==> config.mk <==
export PLATFORM = ihp-sg13g2
export DESIGN_NAME = cube_root_seq_flat
export DESIGN_NICKNAME = d
export VERILOG_FILES = /design/src/rtl/cube_root_seq_if.sv /design/src/rtl/cube_root_seq.sv /design/src/flat_wrapper.sv
export SDC_FILE = /design/constraint.sdc
export NUM_CORES = 1
export LEC_CHECK = 0
export ABC_AREA = 1
export BUFFER_PORTS_ARGS = -buffer_cell sg13g2_buf_4
export CAP_MARGIN = 20
export CORE_MARGIN = 18
export CORE_UTILIZATION = 45
export CTS_CLUSTER_SIZE = 5
export DETAILED_ROUTE_END_ITERATION = 10
export SKIP_LAST_GASP = 1
export SYNTH_ARGS = -nofsm -noshare
export SYNTH_HDL_FRONTEND = slang
export SYNTH_SLANG_ARGS = --single-unit
==> constraint.sdc <==
create_clock -name clk -period 7 [get_ports clk]
set_input_delay 0.35 -clock clk [delete_from_list [all_inputs] [get_ports clk]]
set_output_delay 0.35 -clock clk [all_outputs]
set_load 0.05 [all_outputs]
==> src/rtl/cube_root_seq_if.sv <==
// -----------------------------------------------------------------------------
// cube_root_seq_if
// Request/result bundle for the sequential floor cube-root block.
//   start  : request (master -> slave), sampled only while the block is idle
//   X      : radicand, W bits (master -> slave), latched when start is accepted
//   busy   : high while the block iterates (slave -> master)
//   done   : one-cycle pulse, results valid from this cycle (slave -> master)
//   R      : floor cube root, RW bits (slave -> master)
//   REM    : X - R^3, W bits (slave -> master)
//   exact  : 1 when REM == 0 (slave -> master)
// -----------------------------------------------------------------------------
interface cube_root_seq_if #(
  parameter int W  = 8,
  parameter int RW = 4
);
  logic          start;
  logic [W-1:0]  X;
  logic          busy;
  logic          done;
  logic [RW-1:0] R;
  logic [W-1:0]  REM;
  logic          exact;

  modport master (output start, X, input busy, done, R, REM, exact);
  modport slave  (input start, X, output busy, done, R, REM, exact);
endinterface

==> src/rtl/cube_root_seq.sv <==
// -----------------------------------------------------------------------------
// cube_root_seq
// Iterative floor cube root. Candidate r steps up by one per clock while
// (r+1)^3 <= X. The cube and square of r are tracked incrementally, so no
// multiplier is needed:
//   (r+1)^3 = r^3 + 3r^2 + 3r + 1
//   (r+1)^2 = r^2 + 2r + 1
// Ports:
//   clk  : clock, all state changes on the rising edge
//   rst  : synchronous active-high reset, aborts any operation in flight
//   bus  : cube_root_seq_if.slave (start/X in, busy/done/R/REM/exact out)
// Latency from the accepting edge to done is R+1 clocks.
// -----------------------------------------------------------------------------
module cube_root_seq #(
  parameter int W  = 8,
  parameter int RW = 4
) (
  input  logic           clk,
  input  logic           rst,
  cube_root_seq_if.slave bus
);
  // Cube and square of the candidate must never overflow.
  localparam int CW = 3 * RW;

  typedef enum logic [0:0] {
    IDLE = 1'b0,
    CALC = 1'b1
  } state_e;

  state_e        state_q, state_d;
  logic [W-1:0]  xl_q,    xl_d;
  logic [RW-1:0] r_q,     r_d;
  logic [CW-1:0] cube_q,  cube_d;
  logic [CW-1:0] sq_q,    sq_d;
  logic [RW-1:0] root_q,  root_d;
  logic [W-1:0]  rem_q,   rem_d;
  logic          exact_q, exact_d;
  logic          done_q,  done_d;
  logic          busy_s;

  logic [CW-1:0] r_ext_s;
  logic [CW-1:0] xl_ext_s;
  logic [CW-1:0] nc_s;
  logic          over_s;

  // Next candidate cube (r+1)^3 and the stop test against the zero-extended operand.
  always_comb begin
    r_ext_s  = CW'(r_q);
    xl_ext_s = CW'(xl_q);
    nc_s     = cube_q + (sq_q << 1) + sq_q + (r_ext_s << 1) + r_ext_s + CW'(1);
    over_s   = (nc_s > xl_ext_s);
  end

  // State and datapath registers with synchronous reset.
  always_ff @(posedge clk) begin
    if (rst) begin
      state_q <= IDLE;
      xl_q    <= '0;
      r_q     <= '0;
      cube_q  <= '0;
      sq_q    <= '0;
      root_q  <= '0;
      rem_q   <= '0;
      exact_q <= 1'b0;
      done_q  <= 1'b0;
    end else begin
      state_q <= state_d;
      xl_q    <= xl_d;
      r_q     <= r_d;
      cube_q  <= cube_d;
      sq_q    <= sq_d;
      root_q  <= root_d;
      rem_q   <= rem_d;
      exact_q <= exact_d;
      done_q  <= done_d;
    end
  end

  // Next-state logic.
  always_comb begin
    state_d = state_q;
    case (state_q)
      IDLE: begin
        if (bus.start) state_d = CALC;
        else           state_d = IDLE;
      end
      CALC: begin
        if (over_s) state_d = IDLE;
        else        state_d = CALC;
      end
      default: state_d = IDLE;
    endcase
  end

  // Datapath and result next values; results hold until the next completion.
  always_comb begin
    xl_d    = xl_q;
    r_d     = r_q;
    cube_d  = cube_q;
    sq_d    = sq_q;
    root_d  = root_q;
    rem_d   = rem_q;
    exact_d = exact_q;
    done_d  = 1'b0;
    case (state_q)
      IDLE: begin
        if (bus.start) begin
          xl_d   = bus.X;
          r_d    = '0;
          cube_d = '0;
          sq_d   = '0;
        end else begin
          xl_d = xl_q;
        end
      end
      CALC: begin
        if (over_s) begin
          root_d  = r_q;
          // Modular W-bit subtraction equals the truncated full-width difference.
          rem_d   = xl_q - cube_q[W-1:0];
          exact_d = (xl_ext_s == cube_q);
          done_d  = 1'b1;
        end else begin
          r_d    = r_q + RW'(1);
          cube_d = nc_s;
          sq_d   = sq_q + (r_ext_s << 1) + CW'(1);
        end
      end
      default: begin
        done_d = 1'b0;
      end
    endcase
  end

  // Output decode of the state register.
  always_comb begin
    busy_s = 1'b0;
    case (state_q)
      IDLE:    busy_s = 1'b0;
      CALC:    busy_s = 1'b1;
      default: busy_s = 1'b0;
    endcase
  end

  assign bus.busy  = busy_s;
  assign bus.done  = done_q;
  assign bus.R     = root_q;
  assign bus.REM   = rem_q;
  assign bus.exact = exact_q;

endmodule

==> src/flat_wrapper.sv <==
// flat-port wrapper written by rule: the top's interface ports become plain ports
module cube_root_seq_flat 
#(
  parameter int W  = 8,
  parameter int RW = 4
)
  (clk, rst, bus_start, bus_X, bus_busy, bus_done, bus_R, bus_REM, bus_exact);
  cube_root_seq_if #(.W(W), .RW(RW)) bus_i ();
  input  logic clk;
  input  logic rst;
  input wire logic [$bits(bus_i.start)-1:0] bus_start;
  input wire logic [$bits(bus_i.X)-1:0] bus_X;
  output wire logic [$bits(bus_i.busy)-1:0] bus_busy;
  output wire logic [$bits(bus_i.done)-1:0] bus_done;
  output wire logic [$bits(bus_i.R)-1:0] bus_R;
  output wire logic [$bits(bus_i.REM)-1:0] bus_REM;
  output wire logic [$bits(bus_i.exact)-1:0] bus_exact;
  assign bus_i.start = bus_start;
  assign bus_i.X = bus_X;
  assign bus_busy = bus_i.busy;
  assign bus_done = bus_i.done;
  assign bus_R = bus_i.R;
  assign bus_REM = bus_i.REM;
  assign bus_exact = bus_i.exact;
  cube_root_seq #(.W(W), .RW(RW)) u_core (.clk(clk), .rst(rst), .bus(bus_i));
endmodule
After elaboration in Yosys (flattened, before gate mapping) --
Cells that the tools add are included.
Word-level totals: input port bits 11, register bits after elaboration 51, output and inout bits 15, word-level logic and storage cells 40
Cells by class: add/subtract/negate cells 9, reduce and logical (&&, ||, !) cells 4, mux-type cells 13, bitwise logic cells 1, $lt $le $gt $ge 1, equality and inequality tests 3
Operators with widths (number):
- 12-bit case mux with 2 select lines | 2
- 12-bit 2-to-1 mux | 3
- 12-bit by 1-bit adder with 12-bit output (second input constant) | 2
- 12-bit adder | 2
- 12-bit by 5-bit adder with 12-bit output | 2
- 12-bit by 4-bit adder with 12-bit output | 1
- 8-bit by 12-bit == test with 1-bit output | 1
- 12-bit by 8-bit > comparator with 1-bit output | 1
- 4-bit 2-to-1 mux | 2
- 4-bit case mux with 2 select lines | 1
- 8-bit subtractor | 1
- 2-bit AND reduction | 3
- 4-bit by 1-bit adder with 4-bit output (second input constant) | 1
- 2-bit inequality test (second input constant) | 2
- 1-bit case mux with 2 select lines | 2
- 1-bit 2-to-1 mux | 3
- 2-bit OR reduction | 1
- 1-bit NOT | 1

Longest topological paths before layout --
Gate-level depths: netlist (run 1).
depth in word-level cells 8, gate-level depth with buffers 34, depth with buffers taken out 31

Worst setup path before layout (run 1) --
Ideal clock, no wire load.
path kind reg2reg, start reg u_core.sq_q[1], end reg u_core.r_q[1], setup slack 4.661 ns, path buffers 4, data arrival time 2.222 ns, stages on the path, launching flop included 32, clock period less this slack 2.339 ns, library setup time 0.118 ns, required time 6.882 ns, cell sequence dfrbpq_1 -> buf_8 -> inv_4 -> nand2_2 -> nand2_1 -> nand2_1 -> nand3_1 -> nand2_1 -> nand2_2 -> inv_2 -> nand3_1 -> nand3_1 -> nand3_1 -> o21ai_1 -> nand2_1 -> nand2_2 -> nand2_2 -> nand2_2 -> nand2_2 -> nand2_2 -> xnor2_1 -> nor2_1 -> nor2_2 -> nand2_1 -> nor3_2 -> nand3_1 -> buf_4 -> nand2_2 -> buf_8 -> buf_16 -> nand2_1 -> nor2b_1
On the way: longest elaborated chain between the ends 8
RTL lines:
- start, declared | RTL line cube_root_seq.sv:34 | logic [CW-1:0] sq_q, sq_d;
- start signal, assigned | RTL line cube_root_seq.sv:71 | sq_q <= sq_d;
- 12-bit adder | RTL line cube_root_seq.sv:50 | nc_s = cube_q + (sq_q << 1) + sq_q + (r_ext_s << 1) + r_ext_s + CW'(1);
- 12-bit adder * | RTL line cube_root_seq.sv:50
- 12-bit by 5-bit adder with 12-bit output * | RTL line cube_root_seq.sv:50
- 12-bit by 4-bit adder with 12-bit output * | RTL line cube_root_seq.sv:50
- 12-bit by 1-bit adder with 12-bit output * | RTL line cube_root_seq.sv:50
- 12-bit by 8-bit > comparator with 1-bit output * | RTL line cube_root_seq.sv:51 | over_s = (nc_s > xl_ext_s);
- 2-bit inequality test (no source line) *
- 2-bit AND reduction (no source line) *
- end signal, assigned | RTL line cube_root_seq.sv:69 | r_q <= r_d;
- end, declared | RTL line cube_root_seq.sv:32 | logic [RW-1:0] r_q, r_d;
Mark *: on every way between the ends. The rest lies on a longest branch, timed or not. A chain may end at the register's enable or synchronous reset.

Worst setup path after layout (run 1) --
start reg u_core.sq_q[0], end reg u_core.r_q[0]
The elaborated chain is that of the path after synthesis.

==> impl_metrics.csv, run 1 <==
group,metric,value,unit
route,metal2_length,7240,um
route,wirelength,13300,um
layout,drive_gt1_frac,0.0887,
die,ios,26,
die,num_rows,33,
sta,clock_skew,0.00824,ns
route,drtIter0Drc,191,
job,cap_violations,0,
die,core,16100,um2
route,wire_per_inst,18.7,um
setup_path,cp_max_fo,8,
sta,slew_violations,0,
yosys,synth_cell_types,28,
grt,grt_max_degree,9,
sta,holdWs,0.307,ns
setup_path,cpPeakStageDelay,0.32,ns
die,die_area,27400,um2
yosys,yosysSeqAreaShare,0.332,
layout,final_cell_mix,"nand2_1 (139), inv_1 (68), nand3_1 (66), nor2_1 (64)",
clocking,post_cts_resized,0,
sta,final_hold_viol_count,0,
clocking,cts.htree.levels,3,
yosys,ys_ff_latch,51,
layout,final_common_cell,"nand2_1",
setup_path,critPathKind,"reg -> reg",
route,vias,3821,
power,powerDensity,91.5,nW/um2
clocking,cts_tree,"built",
clocking,hold_buffers,0,
yosys,syn_area_per_cell,12.1,um2
clocking,clk_pin_slew,0.06,ns
setup_path,path_common_cell,"nand2_1",
yosys,syn_area,7530,um2
layout,n_antenna_cell,0,
grt,grt_pass1_wl,22300,um
yosys,syn_inst,623,
clocking,cts.sinks,51,
setup_path,required,7.13,ns
sta,max_freq,336,MHz
sta,post-route-period-util,0.425,
setup_path,cp_num_buf_inv,3,
die,chipHeight,165,um
yosys,synth_top_area_cell,"dfrbpq_1",
sta,setup_ws,4.02,ns
layout,areaGrowthSynthToFinish,9.34,%
grt,grt_pass1_vias,3812,
route,wl_metal3,5650,um
placement,pre_cts_ws,4.03,ns
placement,hpwl,10700,um
setup_path,critPathTopFamily,"simple AND/OR/NAND/NOR gates",
sta,worst_slew_pin_slew,0.219,ns
route,drc,0,
placement,dpl_cell_area,8080,um2
yosys,ys_top_cells_by_area,"dfrbpq_1 (33%), nand2_1 (13%), nand3_1 (7.9%), xnor2_1 (6.6%), nor2_1 (6.2%)",
setup_path,startpoint_type,"flip-flop",
power,ir_drop,2.18,mV
clocking,clockRootBuffer,"buf_4",
run_status,outcome,"finished, final reports clean",
setup_path,arrival,3.11,ns
min_path,hp-class,"reg -> reg",
sta,relSlewSlack,0.913,
power,p_leak,519,nW
grt,antenna_found_initial,0,
grt,gr-usage-all-layers,0.0696,
setup_path,crit_slowest_cell,"dfrbpq_1",
die,nWellTaps,0,
power,total_power,0.754,mW
route,first_pass_iters,4,
clocking,numCtsBuffers,9,
die,initial_core_util,0.468,
route,detail-route-antenna-nets,0,
sta,finalSetupViolCount,0,
layout,stdcell_area,8240,um2
layout,finalNetCount,718,
sta,fin_crit,2.98,ns
sta,rsz0062_at_grt,"false",
route,avgViaCountPerCell,5.38,
setup_path,end_kind,"flip-flop",
die,die_w,165,um
yosys,yosysTopAreaCellShare,0.332,
clocking,cts_setup_buffers,0,
sta,drv_fanout,0,
yosys,synthFlopType,"dfrbpq_1",
clocking,clk_latency,0.24,ns
grt,grt_overflow_total,0,
placement,gp_congestion,0.449,
sta,finalSetupTns,0,ns
clocking,clock_path_buffers,2,
route,route.metal4.wl,369,um
yosys,ys_warn_count,1,
placement,portBuffers,25,
-- Yosys cell counts, types with 6 or more instances --
| cell | instances |
|---|---|
| nand2_1 | 139 |
| nand3_1 | 66 |
| nor2_1 | 64 |
| inv_1 | 63 |
| dfrbpq_1 | 51 |
| a21oi_1 | 39 |
| xnor2_1 | 34 |
| o21ai_1 | 27 |
| nor2b_1 | 22 |
| nand2b_1 | 20 |
| nand2_2 | 19 |
| nor3_1 | 18 |
| xor2_1 | 17 |
| buf_1 | 12 |
| buf_8 | 6 |
-- cell families (layout without fill, tap and decap cells) --
kind of cell | after synthesis | count (layout) | synth area share
flops | 51 | 51 | 0.332
xor+xnor | 51 | 51 | 0.0983
buf+inv | 97 | 134 | 0.102
other cells | 1 | 51 | 0.000963
compound gates | 67 | 67 | 0.0812
simple gates | 356 | 356 | 0.386
-- state kept, by name, summed over array words and instances (netlist names) --
signal / count
u_core.bus.REM: 8
u_core.r_q: 4
u_core.xl_q: 8
u_core.bus.done: 1
u_core.sq_q: 12
u_core.bus.R: 4
u_core.state_q: 1
u_core.cube_q: 12
u_core.bus.exact: 1
-- metal layers --
layer   up-vias  GRT usage  part of all wire
Metal2     1639      0.181              0.55
Metal1     2114          -                 -
Metal5        -          0                 0
Metal3       68      0.106              0.43
Metal4        0   0.000168             0.028
-- path summary, 6_finish.rpt --
kind | startpoint | endpoint | slack, ns | depth (start not counted)
setup / recovery | u_core.sq_q[0] | u_core.r_q[0] | 4.02 | 27
hold / removal | u_core.bus.REM[3] | u_core.bus.REM[3] | 0.31 | 2
setup reg to reg | u_core.sq_q[0] | u_core.r_q[0] | 4.02 | 27
hold reg to reg | u_core.bus.REM[3] | u_core.bus.REM[3] | 0.31 | 2
-- worst min-delay path: cells and delay by family, from the launching register on --
family           cells  cell delay (ns)
DFF                  1             0.19
and+or+nand+nor      2             0.08
-- where the power goes --
part	total, mW	internal [mW]	switching, mW
Combinational	0.196	0.0789	0.118
Sequential	0.431	0.418	0.0132
Clock	0.126	0.0499	0.0758
-- area by class of cell --
type / count / area, um2
clock inverters: 5 / 27.2
tie cells: 51 / 370
fillers: 990 / 7870
inverters: 71 / 412
repair buffers: 49 / 537
flip-flops and latches: 51 / 2500
multi-input cells: 474 / 4260
clock buffers: 9 / 131
-- through the flow --
stage           util  std cells
6_report       0.511        710
5_1_grt        0.511        710
4_1_cts        0.511        710
3_5_place_dp   0.502        696
3_3_place_gp   0.502        696
2_1_floorplan      -        673
Power figures use the tool's default switching activity.
==> run 2, diff against run 1 <==
==> constraint.sdc (replaced) <==
create_clock -name clk -period 2.55 [get_ports clk]
set_input_delay 0.1275 -clock clk [delete_from_list [all_inputs] [get_ports clk]]
set_output_delay 0.1275 -clock clk [all_outputs]
set_load 0.05 [all_outputs]
==> run 2 against run 1 <==
Compared with the run above: die area unchanged; highest routed layer is now Metal5; core utilization increased by 4.3 points; sequential share of layout area decreased by 2.2 points; clock-buffer cell count unchanged; combinational power increased to 3.1 times the previous value; critical path type unchanged; critical path depth increased by 2; the flow now finishes with violations (setup timing); maximum frequency increased by 13%; design area increased by 8.3%.
==> impl_metrics.csv, run 2 (synthesis gave the netlist of run 1 again) <==
group,metric,value,unit
route,wire_per_inst,17.8,um
min_path,whs_endpoint,"u_core.xl_q[3]",
sta,holdWs,0.102,ns
power,ir_drop,2.19,mV
layout,fin_cells,766,
die,initial_core_util,0.468,
die,chipHeight,165,um
die,num_rows,33,
sta,worst_slew_pin_slew,0.236,ns
layout,finalNetCount,774,
run_status,violations,"setup timing",
min_path,holdPathStages,3,
sta,post-route-period-util,1.03,
grt,grt_pass1_wl,22700,um
route,detail-route-antenna-nets,0,
die,ios,26,
grt,gr-usage-all-layers,0.0704,
grt,grt_busiest_layer,"Metal2",
sta,fin_crit,2.64,ns
run_status,outcome,"finished with violations",
sta,final_hold_viol_count,0,
layout,n_antenna_cell,0,
placement,pre_cts_ws,-0.164,ns
clocking,hold_buffers,0,
min_path,hp-start,"bus_X[3]",
layout,fin_util,0.554,
layout,final_cell_mix,"nand2_1 (119), inv_1 (66), nand3_1 (66), buf_1 (65), nor2_1 (62)",
layout,multi_input_area,4390,um2
grt,grt_max_degree,9,
placement,placed_cells,732,
sta,max_freq,379,MHz
setup_path,end_kind,"flip-flop",
sta,setup_ws,-0.0853,ns
sta,relSlewSlack,0.906,
route,vias,3883,
die,die_w,165,um
route,drtIter0Drc,188,
power,p_leak,481,nW
power,comb_power_share,0.290,
die,nWellTaps,0,
setup_path,rr_endpoint,"u_core.r_q[1]",
sta,slew_violations,0,
power,pwr-share-seq,0.558,
power,powerDensity,238,nW/um2
sta,finalSetupTns,-1.22,ns
power,p_sw,0.569,mW
clocking,clk_latency,0.23,ns
setup_path,critPathKind,"reg -> reg",
placement,gp_congestion,0.448,
setup_path,reg2reg_slack,-0.09,ns
clocking,clk_pin_slew,0.06,ns
layout,final_common_cell,"nand2_1",
grt,grt_util_metal2,0.186,
layout,fillers,990,
clocking,clock_path_buffers,2,
setup_path,cpPeakStageDelay,0.25,ns
power,p_sw_frac,0.268,
clocking,cts.htree.levels,3,
clocking,numCtsBuffers,9,
grt,grt_overflow_total,0,
layout,reg_top3,"u_core.cube_q x12, u_core.sq_q x12",
setup_path,path_common_cell,"nand2_2",
layout,ff_latch_area,2510,um2
layout,drive_gt1_frac,0.151,
route,avgViaCountPerCell,5.07,
setup_path,r2r-start,"u_core.sq_q[1]",
sta,rsz0062_at_grt,"true",
grt,antenna_found_initial,0,
job,cap_violations,0,
placement,hpwl,11000,um
grt,grt_pass1_vias,3872,
sta,drv_fanout,0,
route,first_pass_iters,4,
sta,clock_skew,0.00936,ns
grt,use_metal4,0.000839,
power,p_int,1.55,mW
clocking,clockRootBuffer,"buf_4",
placement,portBuffers,25,
power,total_power,2.12,mW
route,drc,0,
setup_path,reg2reg_depth,29,
route,wirelength,13600,um
clocking,cts.sinks,51,
die,core,16100,um2
grt,grtUsagemetal3,0.104,
setup_path,startpoint_type,"flip-flop",
setup_path,required,2.67,ns
layout,stdcell_area,8920,um2
setup_path,cp_max_fo,7,
die,die_area,27400,um2
clocking,cts_tree,"built",
setup_path,arrival,2.76,ns
placement,dpl_cell_area,8400,um2
sta,finalSetupViolCount,26,
setup_path,crit_slowest_cell,"dfrbpq_2",
min_path,hp-class,"in -> reg",
power,power_frac_clock,0.151,
layout,areaGrowthSynthToFinish,18.4,%
==> run 2: cell types whose count changed in the layout (fill, tap and decap cells not counted), sizes merged <==
| cell | change |
|---|---|
| buf | +56 |
==> run 2: how the worst max path moves through the flow <==
stage	startpoint	end	slack, ns	cells after the start
global route	u_core.sq_q[1]	u_core.r_q[1]	-0.33	27
global placement	u_core.sq_q[2]	u_core.cube_q[0]	-0.11	25
floorplan	u_core.sq_q[1]	u_core.r_q[1]	0.21	31
detailed placement	u_core.sq_q[1]	u_core.sq_q[9]	-0.16	29
finish	u_core.sq_q[1]	u_core.r_q[1]	-0.09	29
CTS	u_core.sq_q[2]	u_core.sq_q[2]	-0.05	27
==> run 2: power by group through the flow <==
stage               clock network [mW]  logic, mW  registers (mW)
finish                           0.322      0.616            1.19
floorplan                            0      0.419            1.22
CTS                              0.338      0.593            1.18
global placement                     0      0.561            1.20
detailed placement                   0      0.571            1.20
global route                     0.369      0.688            1.19
==> run 2: layer usage <==
metal   vias to the layer above  routed length [um]
Metal5                        -                   4
Metal4                        2                 298
Metal3                       46                5530
Metal2                     1606                7810
Metal1                     2229                   -
==> run 2: area by class of cell <==
cell class                 count  area share
multi-input combinational    474       0.492
sequential                    51       0.281
timing repair buffer         105       0.120
inverter                      71      0.0470
tie                           51      0.0415
clock buffer                   9      0.0146
clock inverter                 5     0.00305
==> run 2: repair_timing <==
| item | 4_1_cts | 5_1_grt |
|---|---|---|
| endpoints found under the setup margin | 43 | 43 |
| gates resized for setup | 26 | 25 |
| pin swaps | 20 | 19 |
| setup buffers | 16 | 7 |
==> run 2: worst max-delay path, delay by kind of cell (launching register included) <==
| family | cells | cell delay, ns |
|---|---|---|
| simple gates | 20 | 1.52 |
| buf+inv | 5 | 0.41 |
| flops | 1 | 0.25 |
| compound gates | 3 | 0.23 |
| xor+xnor | 1 | 0.11 |
==> run 3, diff against run 2 <==
==> constraint.sdc (replaced) <==
create_clock -name clk -period 2.8 [get_ports clk]
set_input_delay 0.14 -clock clk [delete_from_list [all_inputs] [get_ports clk]]
set_output_delay 0.14 -clock clk [all_outputs]
set_load 0.05 [all_outputs]
==> run 3 against run 2 <==
Compared with the run above: combinational power fell by 13%; clock skew shrank 0.0012 ns; sequential cell count unchanged; critical endpoint is now u_core.cube_q[3]; worst hold slack improved by 0.0069 ns; clock power down 6.2%; global-route usage decreased by 0.12 points; the run now ends clean; highest routed layer is now Metal4; wire length is 2.0% lower; non-clock buffer count fell by 28; first-iteration DRC count shrank 4.8%.
==> impl_metrics.csv, run 3 (synthesis gave the netlist of run 1 again) <==
group,metric,value,unit
die,initial_core_util,0.468,
power,total_power,1.91,mW
sta,final_hold_viol_count,0,
setup_path,critPathKind,"reg -> reg",
die,die_area,27400,um2
layout,areaGrowthSynthToFinish,14.7,%
layout,final_common_cell,"nand2_1",
power,p_sw,0.519,mW
layout,reg_top3,"u_core.cube_q x12, u_core.sq_q x12",
sta,slew_violations,0,
power,power_frac_clock,0.158,
sta,finalSetupViolCount,0,
clocking,clock_path_buffers,2,
job,cap_violations,0,
route,route.metal4.wl,516,um
route,first_pass_iters,4,
grt,gr-usage-all-layers,0.0692,
setup_path,cp_num_buf_inv,6,
route,vias,3863,
route,drtIter0Drc,179,
die,num_rows,33,
sta,clock_skew,0.00819,ns
setup_path,crit_slowest_cell,"dfrbpq_2",
die,chipHeight,165,um
clocking,cts.sinks,51,
route,avgViaCountPerCell,5.23,
placement,pre_cts_ws,-0.0425,ns
clocking,clk_latency,0.24,ns
grt,grt_overflow_total,0,
grt,grt_max_degree,9,
route,detail-route-antenna-nets,0,
setup_path,arrival,2.74,ns
layout,n_antenna_cell,0,
sta,drv_fanout,0,
clocking,cts_tree,"built",
min_path,hp-class,"in -> reg",
layout,final_cell_mix,"nand2_1 (124), inv_1 (67), nand3_1 (66), nor2_1 (64), tiehi (51)",
setup_path,startpoint_type,"flip-flop",
clocking,hold_buffers,0,
die,ios,26,
sta,setup_ws,0.174,ns
route,drc,0,
clocking,cts.htree.levels,3,
power,powerDensity,221,nW/um2
placement,hpwl,10700,um
power,p_sw_frac,0.271,
clocking,numCtsBuffers,9,
route,wirelength,13400,um
layout,finalNetCount,746,
setup_path,cpPeakStageDelay,0.25,ns
clocking,clockRootBuffer,"buf_4",
placement,portBuffers,25,
setup_path,path_common_cell,"nand2_2",
setup_path,end_kind,"flip-flop",
layout,drive_gt1_frac,0.136,
power,pwr-share-seq,0.563,
power,p_leak,491,nW
placement,placed_cells,703,
route,wire_per_inst,18.1,um
run_status,outcome,"finished, final reports clean",
die,nWellTaps,0,
power,comb_power_share,0.279,
setup_path,cp_max_fo,8,
layout,fin_cells,738,
sta,rsz0062_at_grt,"true",
sta,relSlewSlack,0.911,
die,die_w,165,um
sta,fin_crit,2.63,ns
placement,gp_congestion,0.449,
setup_path,critPathTopFamily,"simple AND/OR/NAND/NOR gates",
power,ir_drop,4.41,mV
grt,antenna_found_initial,0,
die,core,16100,um2
power,p_int,1.39,mW
setup_path,required,2.91,ns
sta,max_freq,381,MHz
route,wl_metal3,5570,um
clocking,clk_pin_slew,0.06,ns
grt,grt_pass1_wl,22100,um
grt,grt_pass1_vias,3880,
sta,worst_slew_pin_slew,0.224,ns
sta,post-route-period-util,0.938,
route,metal2_length,7280,um
[run 3: per-layer routing]
layer / up-vias / part of all wire / track usage
Metal5: - / 0 / 0
Metal4: 0 / 0.039 / 0.00117
Metal3: 75 / 0.42 / 0.104
Metal2: 1619 / 0.54 / 0.180
Metal1: 2169 / - / -
[run 3: final timing paths]
path,depth (start not counted),end,startpoint,slack (ns)
setup reg to reg,28,u_core.cube_q[3],u_core.sq_q[2],0.17
setup / recovery,28,u_core.cube_q[3],u_core.sq_q[2],0.17
hold reg to reg,2,u_core.bus.REM[3],u_core.bus.REM[3],0.31
hold / removal,3,u_core.xl_q[5],bus_X[5],0.11
[run 3: power groups by stage]
stage	registers, mW	logic [mW]	clock network, mW
after global placement	1.09	0.486	0
after CTS	1.08	0.498	0.317
after global routing	1.08	0.597	0.346
final	1.08	0.534	0.302
after floorplan	1.11	0.381	0
after detailed placement	1.09	0.495	0
[run 3: worst reg2reg max path, delay by kind of cell (launching register included)]
family          cells  stage delay (ns)
xor+xnor            1             0.11
simple gates       18             1.38
flops               1             0.25
buf+inv             6             0.45
compound gates      3             0.32
[run 3: cell type report]
class,instances,area (um2)
clock inverters,5,27.2
clock buffers,9,131
inverters,71,417
repair buffers,77,851
fillers,1018,7460
flip-flops and latches,51,2510
multi-input cells,474,4340
tie cells,51,370
[run 3: through the flow]
step / hold slack [ns] / TNS [ns] / cell area [um2] / util
after floorplan: 0.276 / 0 / 7900 / -
after global placement: 0.291 / 0 / 8150 / 0.506
after detailed placement: 0.296 / -0.254 / 8150 / 0.506
after CTS: 0.0929 / 0 / 8330 / 0.517
after global routing: 0.0734 / -0.589 / 8640 / 0.537
final: 0.108 / 0 / 8640 / 0.537
[run 3: repair_timing]
action | 4_1_cts | 5_1_grt
setup buffers | 2 | 19
pin swaps | 1 | 19
setup endpoints to repair | 12 | 43
endpoints found under the hold margin | 0 | 0
resized for setup | 2 | 40
cloned | 0 | 0
